**config.mk**
```make
export PLATFORM = ihp-sg13g2
export DESIGN_NAME = apb_addr_decode_flat
export DESIGN_NICKNAME = d
export VERILOG_FILES = /design/src/rtl/apb_addr_decode_if.sv /design/src/rtl/apb_addr_decode.sv /design/src/flat_wrapper.sv
export SDC_FILE = /design/constraint.sdc
export NUM_CORES = 1
export LEC_CHECK = 0
export BUFFER_PORTS_ARGS = -buffer_cell sg13g2_buf_2
export CORE_ASPECT_RATIO = 0.9
export CORE_MARGIN = 25
export CORE_UTILIZATION = 47
export CTS_CLUSTER_DIAMETER = 50
export DETAILED_ROUTE_END_ITERATION = 7
export HOLD_SLACK_MARGIN = 0.08
export MAX_ROUTING_LAYER = Metal4
export PLACE_DENSITY = 0.95
export SYNTH_ARGS = -nofsm -noshare
export SYNTH_HDL_FRONTEND = slang
export SYNTH_SLANG_ARGS = --single-unit
export TNS_END_PERCENT = 100
```
**constraint.sdc**
```tcl
create_clock -name clk_i -period 2.4 [get_ports clk_i]
set_input_delay 0.12 -clock clk_i [delete_from_list [all_inputs] [get_ports clk_i]]
set_output_delay 0.12 -clock clk_i [all_outputs]
set_load 0.01 [all_outputs]
```
**src/rtl/apb_addr_decode_if.sv**
```systemverilog
`default_nettype none
// ============================================================================
//  Module   : apb_addr_decode_if
//  Purpose  : Bundles the address, rule map and decode results exchanged
//             between a bus front-end (master) and the address decoder
//             (slave).
//  Revision : 1.0  initial release
// ============================================================================
interface apb_addr_decode_if #(
  parameter int unsigned NoIndices = 1,
  parameter int unsigned NoRules   = 1,
  parameter int unsigned AddrWidth = 32
);
  // Derived from NoIndices; never set independently.
  localparam int unsigned IdxWidth = (NoIndices > 1) ? $clog2(NoIndices) : 1;

  logic [AddrWidth-1:0]         addr_i;
  logic [NoRules*32-1:0]        rule_idx_i;
  logic [NoRules*AddrWidth-1:0] rule_start_i;
  logic [NoRules*AddrWidth-1:0] rule_end_i;
  logic                         en_default_idx_i;
  logic [IdxWidth-1:0]          default_idx_i;
  logic [IdxWidth-1:0]          idx_o;
  logic                         dec_valid_o;
  logic                         dec_error_o;

  modport master (
    output addr_i, rule_idx_i, rule_start_i, rule_end_i,
           en_default_idx_i, default_idx_i,
    input  idx_o, dec_valid_o, dec_error_o
  );

  modport slave (
    input  addr_i, rule_idx_i, rule_start_i, rule_end_i,
           en_default_idx_i, default_idx_i,
    output idx_o, dec_valid_o, dec_error_o
  );
endinterface
`default_nettype wire

```
**src/rtl/apb_addr_decode.sv**
```systemverilog
`default_nettype none
// ============================================================================
//  Module   : apb_addr_decode
//  Purpose  : Registered address-map decoder. Matches the address against
//             NoRules half-open [start,end) ranges and returns the target
//             index of the highest-numbered matching rule, with an optional
//             default index on a miss. One cycle of latency.
//  Revision : 1.0  initial release
// ============================================================================
module apb_addr_decode #(
  parameter int unsigned NoIndices = 1,
  parameter int unsigned NoRules   = 1,
  parameter int unsigned AddrWidth = 32
) (
  input  logic                   clk_i,
  input  logic                   rst_i,
  apb_addr_decode_if.slave       bus
);

  localparam int unsigned IdxWidth = (NoIndices > 1) ? $clog2(NoIndices) : 1;
  localparam logic [31:0] c_NO_INDICES = 32'(NoIndices);

  logic [AddrWidth-1:0] w_start;
  logic [AddrWidth-1:0] w_end;
  logic [31:0]          w_ridx;
  logic                 w_hit;
  logic [IdxWidth-1:0]  w_hit_idx;
  logic [IdxWidth-1:0]  w_idx;
  logic                 w_valid;
  logic                 w_error;

  logic [IdxWidth-1:0]  r_idx;
  logic                 r_valid;
  logic                 r_error;

  // Scan rules in ascending order so a later (higher-numbered) match
  // overrides an earlier one. Empty ranges (start >= end) fail the compare
  // naturally; out-of-range target indices are skipped explicitly.
  always_comb begin
    w_start   = '0;
    w_end     = '0;
    w_ridx    = '0;
    w_hit     = 1'b0;
    w_hit_idx = '0;
    for (int r = 0; r < int'(NoRules); r++) begin
      w_start = bus.rule_start_i[r*AddrWidth +: AddrWidth];
      w_end   = bus.rule_end_i[r*AddrWidth +: AddrWidth];
      w_ridx  = bus.rule_idx_i[r*32 +: 32];
      if ((w_ridx < c_NO_INDICES) &&
          (bus.addr_i >= w_start) && (bus.addr_i < w_end)) begin
        w_hit     = 1'b1;
        w_hit_idx = w_ridx[IdxWidth-1:0];
      end
    end
  end

  // Resolve the miss case: default index if enabled, otherwise flag error.
  always_comb begin
    w_idx   = '0;
    w_valid = 1'b0;
    w_error = 1'b0;
    if (w_hit) begin
      w_idx   = w_hit_idx;
      w_valid = 1'b1;
    end else if (bus.en_default_idx_i) begin
      w_idx   = bus.default_idx_i;
    end else begin
      w_error = 1'b1;
    end
  end

  // Single output register stage; reset clears all results immediately.
  always_ff @(posedge clk_i or posedge rst_i) begin
    if (rst_i) begin
      r_idx   <= '0;
      r_valid <= 1'b0;
      r_error <= 1'b0;
    end else begin
      r_idx   <= w_idx;
      r_valid <= w_valid;
      r_error <= w_error;
    end
  end

  assign bus.idx_o       = r_idx;
  assign bus.dec_valid_o = r_valid;
  assign bus.dec_error_o = r_error;

endmodule
`default_nettype wire

```
**src/flat_wrapper.sv**
```systemverilog
// flat-port wrapper written by rule: the top's interface ports become plain ports
module apb_addr_decode_flat 
#(
  parameter int unsigned NoIndices = 1,
  parameter int unsigned NoRules   = 1,
  parameter int unsigned AddrWidth = 32
)
  (clk_i, rst_i, bus_addr_i, bus_rule_idx_i, bus_rule_start_i, bus_rule_end_i, bus_en_default_idx_i, bus_default_idx_i, bus_idx_o, bus_dec_valid_o, bus_dec_error_o);
  apb_addr_decode_if #(.NoIndices(NoIndices), .NoRules(NoRules), .AddrWidth(AddrWidth)) bus_i ();
  input  logic clk_i;
  input  logic rst_i;
  input wire logic [$bits(bus_i.addr_i)-1:0] bus_addr_i;
  input wire logic [$bits(bus_i.rule_idx_i)-1:0] bus_rule_idx_i;
  input wire logic [$bits(bus_i.rule_start_i)-1:0] bus_rule_start_i;
  input wire logic [$bits(bus_i.rule_end_i)-1:0] bus_rule_end_i;
  input wire logic [$bits(bus_i.en_default_idx_i)-1:0] bus_en_default_idx_i;
  input wire logic [$bits(bus_i.default_idx_i)-1:0] bus_default_idx_i;
  output wire logic [$bits(bus_i.idx_o)-1:0] bus_idx_o;
  output wire logic [$bits(bus_i.dec_valid_o)-1:0] bus_dec_valid_o;
  output wire logic [$bits(bus_i.dec_error_o)-1:0] bus_dec_error_o;
  assign bus_i.addr_i = bus_addr_i;
  assign bus_i.rule_idx_i = bus_rule_idx_i;
  assign bus_i.rule_start_i = bus_rule_start_i;
  assign bus_i.rule_end_i = bus_rule_end_i;
  assign bus_i.en_default_idx_i = bus_en_default_idx_i;
  assign bus_i.default_idx_i = bus_default_idx_i;
  assign bus_idx_o = bus_i.idx_o;
  assign bus_dec_valid_o = bus_i.dec_valid_o;
  assign bus_dec_error_o = bus_i.dec_error_o;
  apb_addr_decode #(.NoIndices(NoIndices), .NoRules(NoRules), .AddrWidth(AddrWidth)) u_core (.clk_i(clk_i), .rst_i(rst_i), .bus(bus_i));
endmodule
```
==> results of run 1 <==
critical path: stages:
cell      delay, ns
buf_2          0.09
nand2b_1       0.08
nand4_1        0.18
nor4_2         0.19
nand4_1        0.18
nor4_1         0.19
nor4_1         0.09
o21ai_1        0.15
nor2b_1        0.13
through the flow:
stage,instances,power (mW),utilization (%)
6_report,398,0.3516,73.29
5_1_grt,398,0.3782,73.29
4_1_cts,398,0.3506,73.29
3_5_place_dp,394,0.2848,72.36
3_3_place_gp,394,0.2781,72.36
2_1_floorplan,260,0.1759,-
kinds of logic after synthesis:
logic type	after synthesis
AOI/OAI and AO/OA	57
xor gates and xnor gates	18
buffers and inverters	26
DFF	3
and+or+nand+nor	156
cell usage after synthesis (7+ instances only):
cell	n	share of area, %
xnor2_1	7	3.9
a221oi_1	9	5.0
xor2_1	11	6.1
nor4_1	19	7.9
nand2_1	13	3.6
nand2b_1	52	18
nand4_1	12	5.0
a21oi_1	13	4.5
nor2b_1	26	9.0
o21ai_1	25	8.7
nor2_1	11	3.1
inv_1	26	5.4
worst min path at each step:
stage,from,to,cells after the start
final,bus_en_default_idx_i,u_core.bus.dec_error_o$_DFF_PP0_,2
after global routing,bus_en_default_idx_i,u_core.bus.dec_error_o$_DFF_PP0_,2
after CTS,bus_en_default_idx_i,u_core.bus.dec_error_o$_DFF_PP0_,2
after detailed placement,bus_en_default_idx_i,u_core.bus.dec_error_o$_DFF_PP0_,2
after global placement,bus_en_default_idx_i,u_core.bus.dec_error_o$_DFF_PP0_,2
after floorplan,bus_en_default_idx_i,u_core.bus.dec_error_o$_DFF_PP0_,1
cell type report:
class                      instances  area (µm²)
timing repair buffer             134        1216
clock buffer                       3       43.55
inverter                          26       141.5
clock inverter                     1       5.443
multi-input combinational        231        2324
fill                             307        1413
sequential                         3       147.0
power groups by stage:
stage	Sequential, mW	Combinational (mW)	Clock (mW)
final	0.0689	0.219	0.0638
after global routing	0.0689	0.241	0.0683
after CTS	0.0689	0.216	0.0653
after detailed placement	0.0694	0.215	0
after global placement	0.0694	0.209	0
after floorplan	0.0699	0.106	0
flip-flops by register name, summed over array words and instances, names as in the netlist:
signal                  cells
u_core.bus.dec_error_o      1
u_core.bus.dec_valid_o      1
u_core.bus.idx_o            1
metal layers:
metal | GRT usage (%) | part of all wire [%] | vias up
Metal1 | - | - | 1196
Metal2 | 22.55 | 60 | 951
Metal3 | 11.42 | 39 | 48
Metal4 | 0 | 1.7 | 0
Metal5 | - | 0 | -
==> flow_summary_export.csv, run 1 <==
group,metric,value,unit
cts,cts_tree,"done",
run,cap_violations,0,
power,p_clk_share,18.1,%
power,p_int,0.2361,mW
power,leakage,108.1,nW
global_route,grt_max_degree,7,
floorplan,taps,0,
sta,max_slew_margin,90.09,%
global_route,overflow,0,
floorplan,start_util,49.38,%
cts,cts_buffers,3,
setup_path,worstSetupEndpointType,"flop",
sta,fmax,729.9,MHz
placement,place_congestion,0.7590,
placement,dpl-instance-area,3828,µm²
floorplan,die_h,120.7,µm
setup_path,critical_path.endpoint,"u_core.bus.dec_valid_o$_DFF_PP0_",
cts,cts.sinks,3,
setup_path,cp-start-kind,"input pin",
sta,rsz0062_at_grt,"false",
sta,period_needed,1.370,ns
sta,fin_crit_sh,57.08,%
cts,cts_setup_buffers,0,
setup_path,critPathMaxFanout,6,
route,route.metal4.wl,162,µm
cts,cts_buffer_depth,2,
route,wl_per_cell,24.34,µm
route,avgViaCountPerCell,5.515,
floorplan,core,5291,µm²
cts,root_buffer,"buf_4",
sta,fin_tns_setup,0,ns
yosys,synth-compound-area-share,22.63,%
placement,port_buffers,134,
sta,finalHoldViolations,0,
route,vias,2195,
layout,final_cell_mix,"134 x buf_2, 52 x nand2b_1, 27 x inv_1, 26 x nor2b_1, 25 x o21ai_1",
global_route,track_usage,11.33,%
floorplan,ios,135,
sta,finalMaxSlewViolations,0,
yosys,yosys.area_share.xor_xnor,10.00,%
floorplan,die_area,15520,µm²
cts,path_clk_slew,0.03,ns
global_route,antenna_found_initial,0,
layout,layout.nets,531,
placement,hpwl,8927,µm
power,irDropWorstVdd,0.5765,mV
yosys,synth_cell_types,23,
power,powerDensity,90.69,nW/µm²
yosys,synth_cells,260,
route,drt_iter0_drc,122,
setup_path,critPathArrivalTime,1.40,ns
yosys,mappedNetlistNets,392,
hold_path,hold_path.class,"input pin to flop",
floorplan,dieWidth,128.6,µm
route,routed_wirelength,9687,µm
cts,hold_buffers,0,
yosys,synthSimpleGateAreaFrac,56.32,%
sta,fin_ws,1.030,ns
yosys,syn_area,2613,µm²
setup_path,startpoint,"bus_addr_i[22]",
global_route,grt_first_pass_wirelength,14150,µm
power,p_seq_share,19.6,%
placement,place_ws,0.8799,ns
layout,area_delta_synth_final,48.40,%
power,p_sw_share,32.82,%
sta,worst_pin_slew,0.2485,ns
status,status,"completed",
setup_path,timing_worst_setup_path_type,"input pin to flop",
sta,setup_viol,0,
yosys,synth_comb_area_leader,"simple AND/OR/NAND/NOR gates",
floorplan,rows,18,
sta,drv_fanout,0,
yosys,syn_area_per_cell,10.05,µm²
yosys,ys_seq_area_share,5.625,%
route,drc_errors,0,
route,first_pass_iters,4,
cts,cts_resized,0,
layout,n_antenna_cell,0,
yosys,muxShareOfSynthArea,0,%
yosys,synthFlopType,"dfrbpq_1",
layout,final_common_cell,"buf_2",
yosys,synth-seq-cells,3,
route,wl_metal2,5779,µm
yosys,yosysWarnings,1,
power,comb_power_share,62.2,%
global_route,grt_pass1_vias,2239,
setup_path,crit_required,2.43,ns
route,detail-route-antenna-nets,0,
route,routed-wl-metal3,3745,µm
power,p_switching,0.1154,mW
layout,stdcell_area,3877,µm²
cts,h-tree-depth,1,
sta,finalHoldWorstSlack,0.08355,ns
layout,drive_gt1_share,34.67,%
(Power assumes the default switching activity.)
==> inputs of run 2 (changes only) <==
CORE_UTILIZATION = 39   (was 47)
PLACE_DENSITY = 0.86   (was 0.95)
clock period = 1.2 ns   (was 2.4 ns; I/O delays follow)
==> run 2 against run 1 <==
Effect of this change: the run now ends with negative setup slack unresolved; global-route usage is 0.062 points higher; non-clock buffer count up 55; count of clock-buffer cells in the layout unchanged; total power is 120% higher; sequential power increased by 100%; core utilization shrank 4.3 points; worst setup slack worse by 1.1 ns; final cell count up 14%; sequential cell count unchanged; via count grew 14%; critical path depth grew 2; largest power group unchanged.
==> flow_summary_export.csv, run 2 (synthesis gave the netlist of run 1 again) <==
group,metric,value,unit
layout,final_cell_mix,"133 x buf_2, 51 x nand2b_1, 49 x buf_1, 27 x inv_1, 26 x nor2b_1",
route,drt_iter0_drc,290,
layout,area_delta_synth_final,70.56,%
sta,drv_fanout,0,
floorplan,dieWidth,136.3,µm
route,wl_per_cell,24.57,µm
sta,fin_crit_sh,106.5,%
cts,cts_buffer_depth,2,
route,avgViaCountPerCell,5.517,
sta,finalMaxSlewViolations,0,
layout,fillers,351,
sta,setup_viol,3,
route,detail-route-antenna-nets,0,
layout,stdcell_area,4456,µm²
global_route,overflow,0,
global_route,antenna_found_initial,0,
power,p_seq_share,17.7,%
setup_path,critPathArrivalTime,1.32,ns
placement,place_ws,-0.2686,ns
power,p_int,0.5220,mW
floorplan,die_area,17400,µm²
floorplan,die_h,127.7,µm
layout,drive_gt1_share,32.23,%
layout,n_antenna_cell,0,
setup_path,crit_required,1.24,ns
power,leakage,156.6,nW
layout,layout.nets,586,
cts,cts_buffers,3,
cts,path_clk_slew,0.03,ns
floorplan,ios,135,
floorplan,taps,0,
power,p_switching,0.2587,mW
placement,place_congestion,0.7842,
cts,cts.sinks,3,
placement,port_buffers,134,
global_route,grt_pass1_vias,2432,
sta,finalHoldViolations,0,
global_route,track_usage,11.39,%
sta,worst_pin_slew,0.2435,ns
power,p_clk_share,16.9,%
power,p_sw_share,33.13,%
setup_path,critPathMaxFanout,3,
cts,root_buffer,"buf_4",
sta,rsz0062_at_grt,"true",
setup_path,cp-start-kind,"input pin",
floorplan,start_util,40.45,%
sta,finalHoldWorstSlack,0.1414,ns
placement,dpl-instance-area,4166,µm²
global_route,grt_max_degree,6,
route,vias,2499,
cts,cts_tree,"done",
route,routed_wirelength,11130,µm
route,drc_errors,0,
run,cap_violations,0,
route,first_pass_iters,4,
layout,final_common_cell,"buf_2",
setup_path,timing_worst_setup_path_type,"input pin to flop",
power,comb_power_share,65.4,%
sta,max_slew_margin,90.29,%
setup_path,worstSetupEndpointType,"flop",
sta,fin_ws,-0.07772,ns
power,irDropWorstVdd,2.761,mV
hold_path,hold_path.class,"input pin to async pin",
global_route,grt_first_pass_wirelength,15880,µm
status,violations,"negative setup slack",
floorplan,rows,20,
sta,fmax,782.6,MHz
sta,period_needed,1.278,ns
power,powerDensity,175.2,nW/µm²
cts,h-tree-depth,1,
status,status,"finished, violations left",
floorplan,core,6459,µm²
placement,hpwl,9644,µm
run 2: worst max path at each step:
stage,slack [ns],cells past startpoint,start,end
2_1_floorplan,-0.003,8,bus_rule_start_i[19],u_core.bus.dec_valid_o$_DFF_PP0_
6_report,-0.08,11,bus_addr_i[19],u_core.bus.dec_valid_o$_DFF_PP0_
3_3_place_gp,-0.18,9,bus_rule_start_i[19],u_core.bus.dec_valid_o$_DFF_PP0_
3_5_place_dp,-0.27,9,bus_rule_start_i[19],u_core.bus.dec_valid_o$_DFF_PP0_
5_1_grt,-0.18,11,bus_addr_i[19],u_core.bus.dec_valid_o$_DFF_PP0_
4_1_cts,-0.04,11,bus_rule_start_i[17],u_core.bus.dec_valid_o$_DFF_PP0_
run 2: what timing repair did:
action / 4_1_cts / 5_1_grt
endpoints found under the hold margin: 2 / 0
hold buffers: 2 / 0
setup buffers: 7 / 1
endpoints found under the setup margin: 3 / 3
pin swaps: 5 / 5
resized for setup: 7 / 4
run 2: area by class of cell:
class	instances	area [µm²]	area share [%]
inverters	26	141.5	3.176
clock buffers	3	43.55	0.9772
repair buffers	189	1756	39.41
multi-input cells	231	2362	53.01
flip-flops and latches	3	147.0	3.298
clock inverters	1	5.443	0.1221
run 2: per-stage QoR:
stage / instances / total power [mW] / setup TNS (ns) / utilization [%]
CTS: 453 / 0.7693 / -0.06811 / 68.09
detailed placement: 440 / 0.6064 / -0.7516 / 64.49
finish: 453 / 0.7808 / -0.1769 / 68.99
global route: 453 / 0.8452 / -0.4395 / 68.99
global placement: 440 / 0.5890 / -0.4715 / 64.49
floorplan: 260 / 0.3517 / -0.003173 / -
run 2: per-layer routing:
layer / GRT usage (%) / up-vias / wire length [µm]
Metal2: 22.14 / 1085 / 6013
Metal4: 0.1340 / 0 / 648
Metal3: 11.79 / 104 / 4470
Metal1: - / 1310 / -
Metal5: - / - / 0
run 2: worst max-delay path, stage by stage:
cell     delay [ns]
buf_16         0.06
xnor2_1        0.11
nand4_1        0.13
buf_2          0.12
nor4_2         0.11
nand4_1        0.11
buf_2          0.12
nor4_2         0.17
nor4_2         0.07
o21ai_1        0.14
nor2b_1        0.12
run 2: power by group through the flow:
stage,Sequential (mW),Combinational [mW],Clock [mW]
final,0.138,0.511,0.132
after global routing,0.138,0.560,0.147
after CTS,0.138,0.492,0.139
after detailed placement,0.139,0.467,0
after global placement,0.139,0.450,0
after floorplan,0.140,0.212,0
==> inputs of run 3 (changes only) <==
ABC_AREA = 1   (was unset)
CELL_PAD_IN_SITES_DETAIL_PLACEMENT = 2   (was unset)
CELL_PAD_IN_SITES_GLOBAL_PLACEMENT = 2   (was unset)
CORE_UTILIZATION = 18   (was 39)
PLACE_DENSITY = 0.84   (was 0.86)
==> run 3 against run 2 <==
Effect of this change: the run now ends clean; synthesized cell count is 13% higher; worst setup slack better by 0.29 ns; via count is 12% lower; final cell count down 4.0%; critical path depth shrank 2; worst hold slack gained 0.0046 ns; count of clock-buffer cells in the layout stayed put; die area grew 71%; sequential cell count is the same; synthesized area increased by 3.5%; first-iteration DRC count fell by 80%; critical path type unchanged; core utilization fell by 42 points.
==> flow_summary_export.csv, run 3 <==
group,metric,value,unit
route,drt_iter0_drc,59,
yosys,mappedNetlistNets,427,
yosys,syn_area,2703,µm²
cts,root_buffer,"buf_4",
yosys,synthTopCellsByArea,"inv_1 13%, nand2_1 11%, a22oi_1 9.6%",
route,detail-route-antenna-nets,0,
global_route,overflow,0,
yosys,syn_area_per_cell,9.164,µm²
layout,final-seq-area,147.0,µm²
yosys,synth_most_common_cell,"inv_1",
yosys,synth_top_area_cell,"inv_1",
setup_path,cp.buffers_inverters,1,
sta,period_needed,0.9907,ns
power,powerDensity,180.9,nW/µm²
sta,drv_fanout,0,
floorplan,start_util,18.53,%
setup_path,path_common_cell,"nor4_1",
setup_path,crit_family,"simple AND/OR/NAND/NOR gates",
setup_path,critPathArrivalTime,1.03,ns
setup_path,slowest_delay,0.16,ns
floorplan,die_h,166.3,µm
cts,cts.sinks,3,
layout,final_cell_mix,"134 x buf_2, 65 x inv_1, 41 x nand2_1, 30 x nor2_1, 24 x a22oi_1",
layout,multiInputGateArea,2136,µm²
power,irDropWorstVdd,1.589,mV
yosys,synth-compound-area-share,20.98,%
route,drc_errors,0,
sta,finalMaxSlewViolations,0,
route,vias,2206,
yosys,synth_top_area_share,12.89,%
sta,worst_pin_slew,0.2001,ns
yosys,synthFlopType,"dfrbpq_1",
floorplan,core,14590,µm²
sta,rsz0062_at_grt,"false",
setup_path,cp-start-kind,"input pin",
yosys,synth-seq-cells,3,
global_route,grt_max_degree,5,
cts,h-tree-depth,1,
layout,area_delta_synth_final,47.99,%
layout,n_antenna_cell,0,
status,status,"completed",
sta,fin_tns_setup,0,ns
run,cap_violations,0,
layout,drive_gt1_share,42.07,%
setup_path,cp.depth,9,
sta,fin_ws,0.2093,ns
global_route,grt_pass1_vias,2661,
sta,fin_crit_sh,82.56,%
placement,place_ws,0.04845,ns
route,wl_per_cell,28.04,µm
setup_path,timing_worst_setup_path_type,"input pin to flop",
setup_path,worstSetupEndpointType,"flop",
yosys,yosys.area_share.xor_xnor,2.685,%
sta,max_slew_margin,92.02,%
power,leakage,659.4,nW
placement,place_congestion,0.7518,
power,finalPower,0.7237,mW
setup_path,cp_slowest_cell,"nor4_1",
yosys,synth_comb_area_leader,"simple AND/OR/NAND/NOR gates",
cts,cts_tree,"done",
sta,setup_viol,0,
floorplan,die_area,29790,µm²
layout,layout.nets,568,
cts,cts_buffers,3,
floorplan,rows,30,
global_route,antenna_found_initial,0,
route,first_pass_iters,4,
global_route,track_usage,7.279,%
yosys,synth_cells,295,
setup_path,critPathMaxFanout,3,
floorplan,taps,0,
route,routed_wirelength,12200,µm
setup_path,crit_required,1.24,ns
layout,fillers,1168,
sta,fmax,1009,MHz
setup_path,startpoint,"bus_rule_idx_i[23]",
cts,cts_buffer_depth,2,
yosys,muxShareOfSynthArea,0,%
placement,hpwl,11460,µm
global_route,grt_first_pass_wirelength,17750,µm
yosys,synthSimpleGateAreaFrac,55.32,%
yosys,yosysWarnings,1,
cts,path_clk_slew,0.03,ns
cts,cts_resized,0,
yosys,netlist_top_cells_count,"64 x inv_1, 41 x nand2_1, 30 x nor2_1, 24 x a22oi_1, 20 x nand2_2",
route,avgViaCountPerCell,5.071,
floorplan,ios,135,
layout,utilization,27.43,%
sta,finalHoldViolations,0,
floorplan,dieWidth,179.2,µm
placement,port_buffers,134,
hold_path,hold_path.class,"input pin to async pin",
setup_path,cp_cell_sequence,"buf_2 > nor4_1 > nand4_1 > a21oi_1 > o21ai_1 > nor4_1 > nand2_1 > a21oi_2 > and2_1",
yosys,ys_seq_area_share,5.438,%
yosys,synth_cell_types,28,
layout,final_common_cell,"buf_2",
-- run 3: changes by cell type in the layout (fill, tap and decap cells not counted), sizes merged, moves of 9 or more --
cell    delta
nor2b     -15
a22oi     +18
nand2     +48
xor2      -11
buf       -53
nand4      -9
nor2      +24
nand2b    -42
inv       +47
-- run 3: metrics by stage --
step	instances	hold WS, ns	instance area (µm²)
global route	435	0.1478	4001
finish	435	0.1460	4001
floorplan	295	0.1127	2703
global placement	429	0.1886	3919
CTS	435	0.1489	4001
detailed placement	429	0.1980	3919
-- run 3: timing repair --
action                                 4_1_cts  5_1_grt
setup buffers                                0        0
endpoints found under the hold margin        2        0
hold buffers                                 2        0
-- run 3: power by group --
group	switching [mW]	total (mW)	internal (mW)
Clock	0.0384	0.132	0.0932
Sequential	0.000425	0.138	0.137
Combinational	0.230	0.454	0.224
-- run 3: path summary, 6_finish.rpt --
check | slack, ns | end
worst min-delay path | 0.15 | u_core.bus.dec_error_o$_DFF_PP0_
max in group asynchronous | 1.03 | u_core.bus.idx_o$_DFF_PP0_
worst max-delay path | 0.21 | u_core.bus.dec_valid_o$_DFF_PP0_
min in group clk_i | 0.25 | u_core.bus.dec_valid_o$_DFF_PP0_
-- run 3: final cells by class --
| cell class | count | share of cell area, % |
|---|---|---|
| clock inverters | 1 | 0.1361 |
| repair buffers | 136 | 31.20 |
| multi-input cells | 219 | 53.38 |
| flip-flops and latches | 3 | 3.673 |
| inverters | 73 | 10.52 |
| clock buffers | 3 | 1.088 |
-- run 3: routing by layer --
metal	up-vias	wire length, µm	GRT usage (%)
Metal1	1237	-	-
Metal2	959	6024	11.89
Metal3	10	6129	9.423
Metal4	0	44	0
Metal5	-	0	-
-- run 3: cells by family after synthesis --
| family | Yosys count |
|---|---|
| AND/OR/NAND/NOR | 158 |
| buffers and inverters | 73 |
| AO/OA/AOI/OAI | 56 |
| XOR/XNOR | 5 |
| flip-flops | 3 |
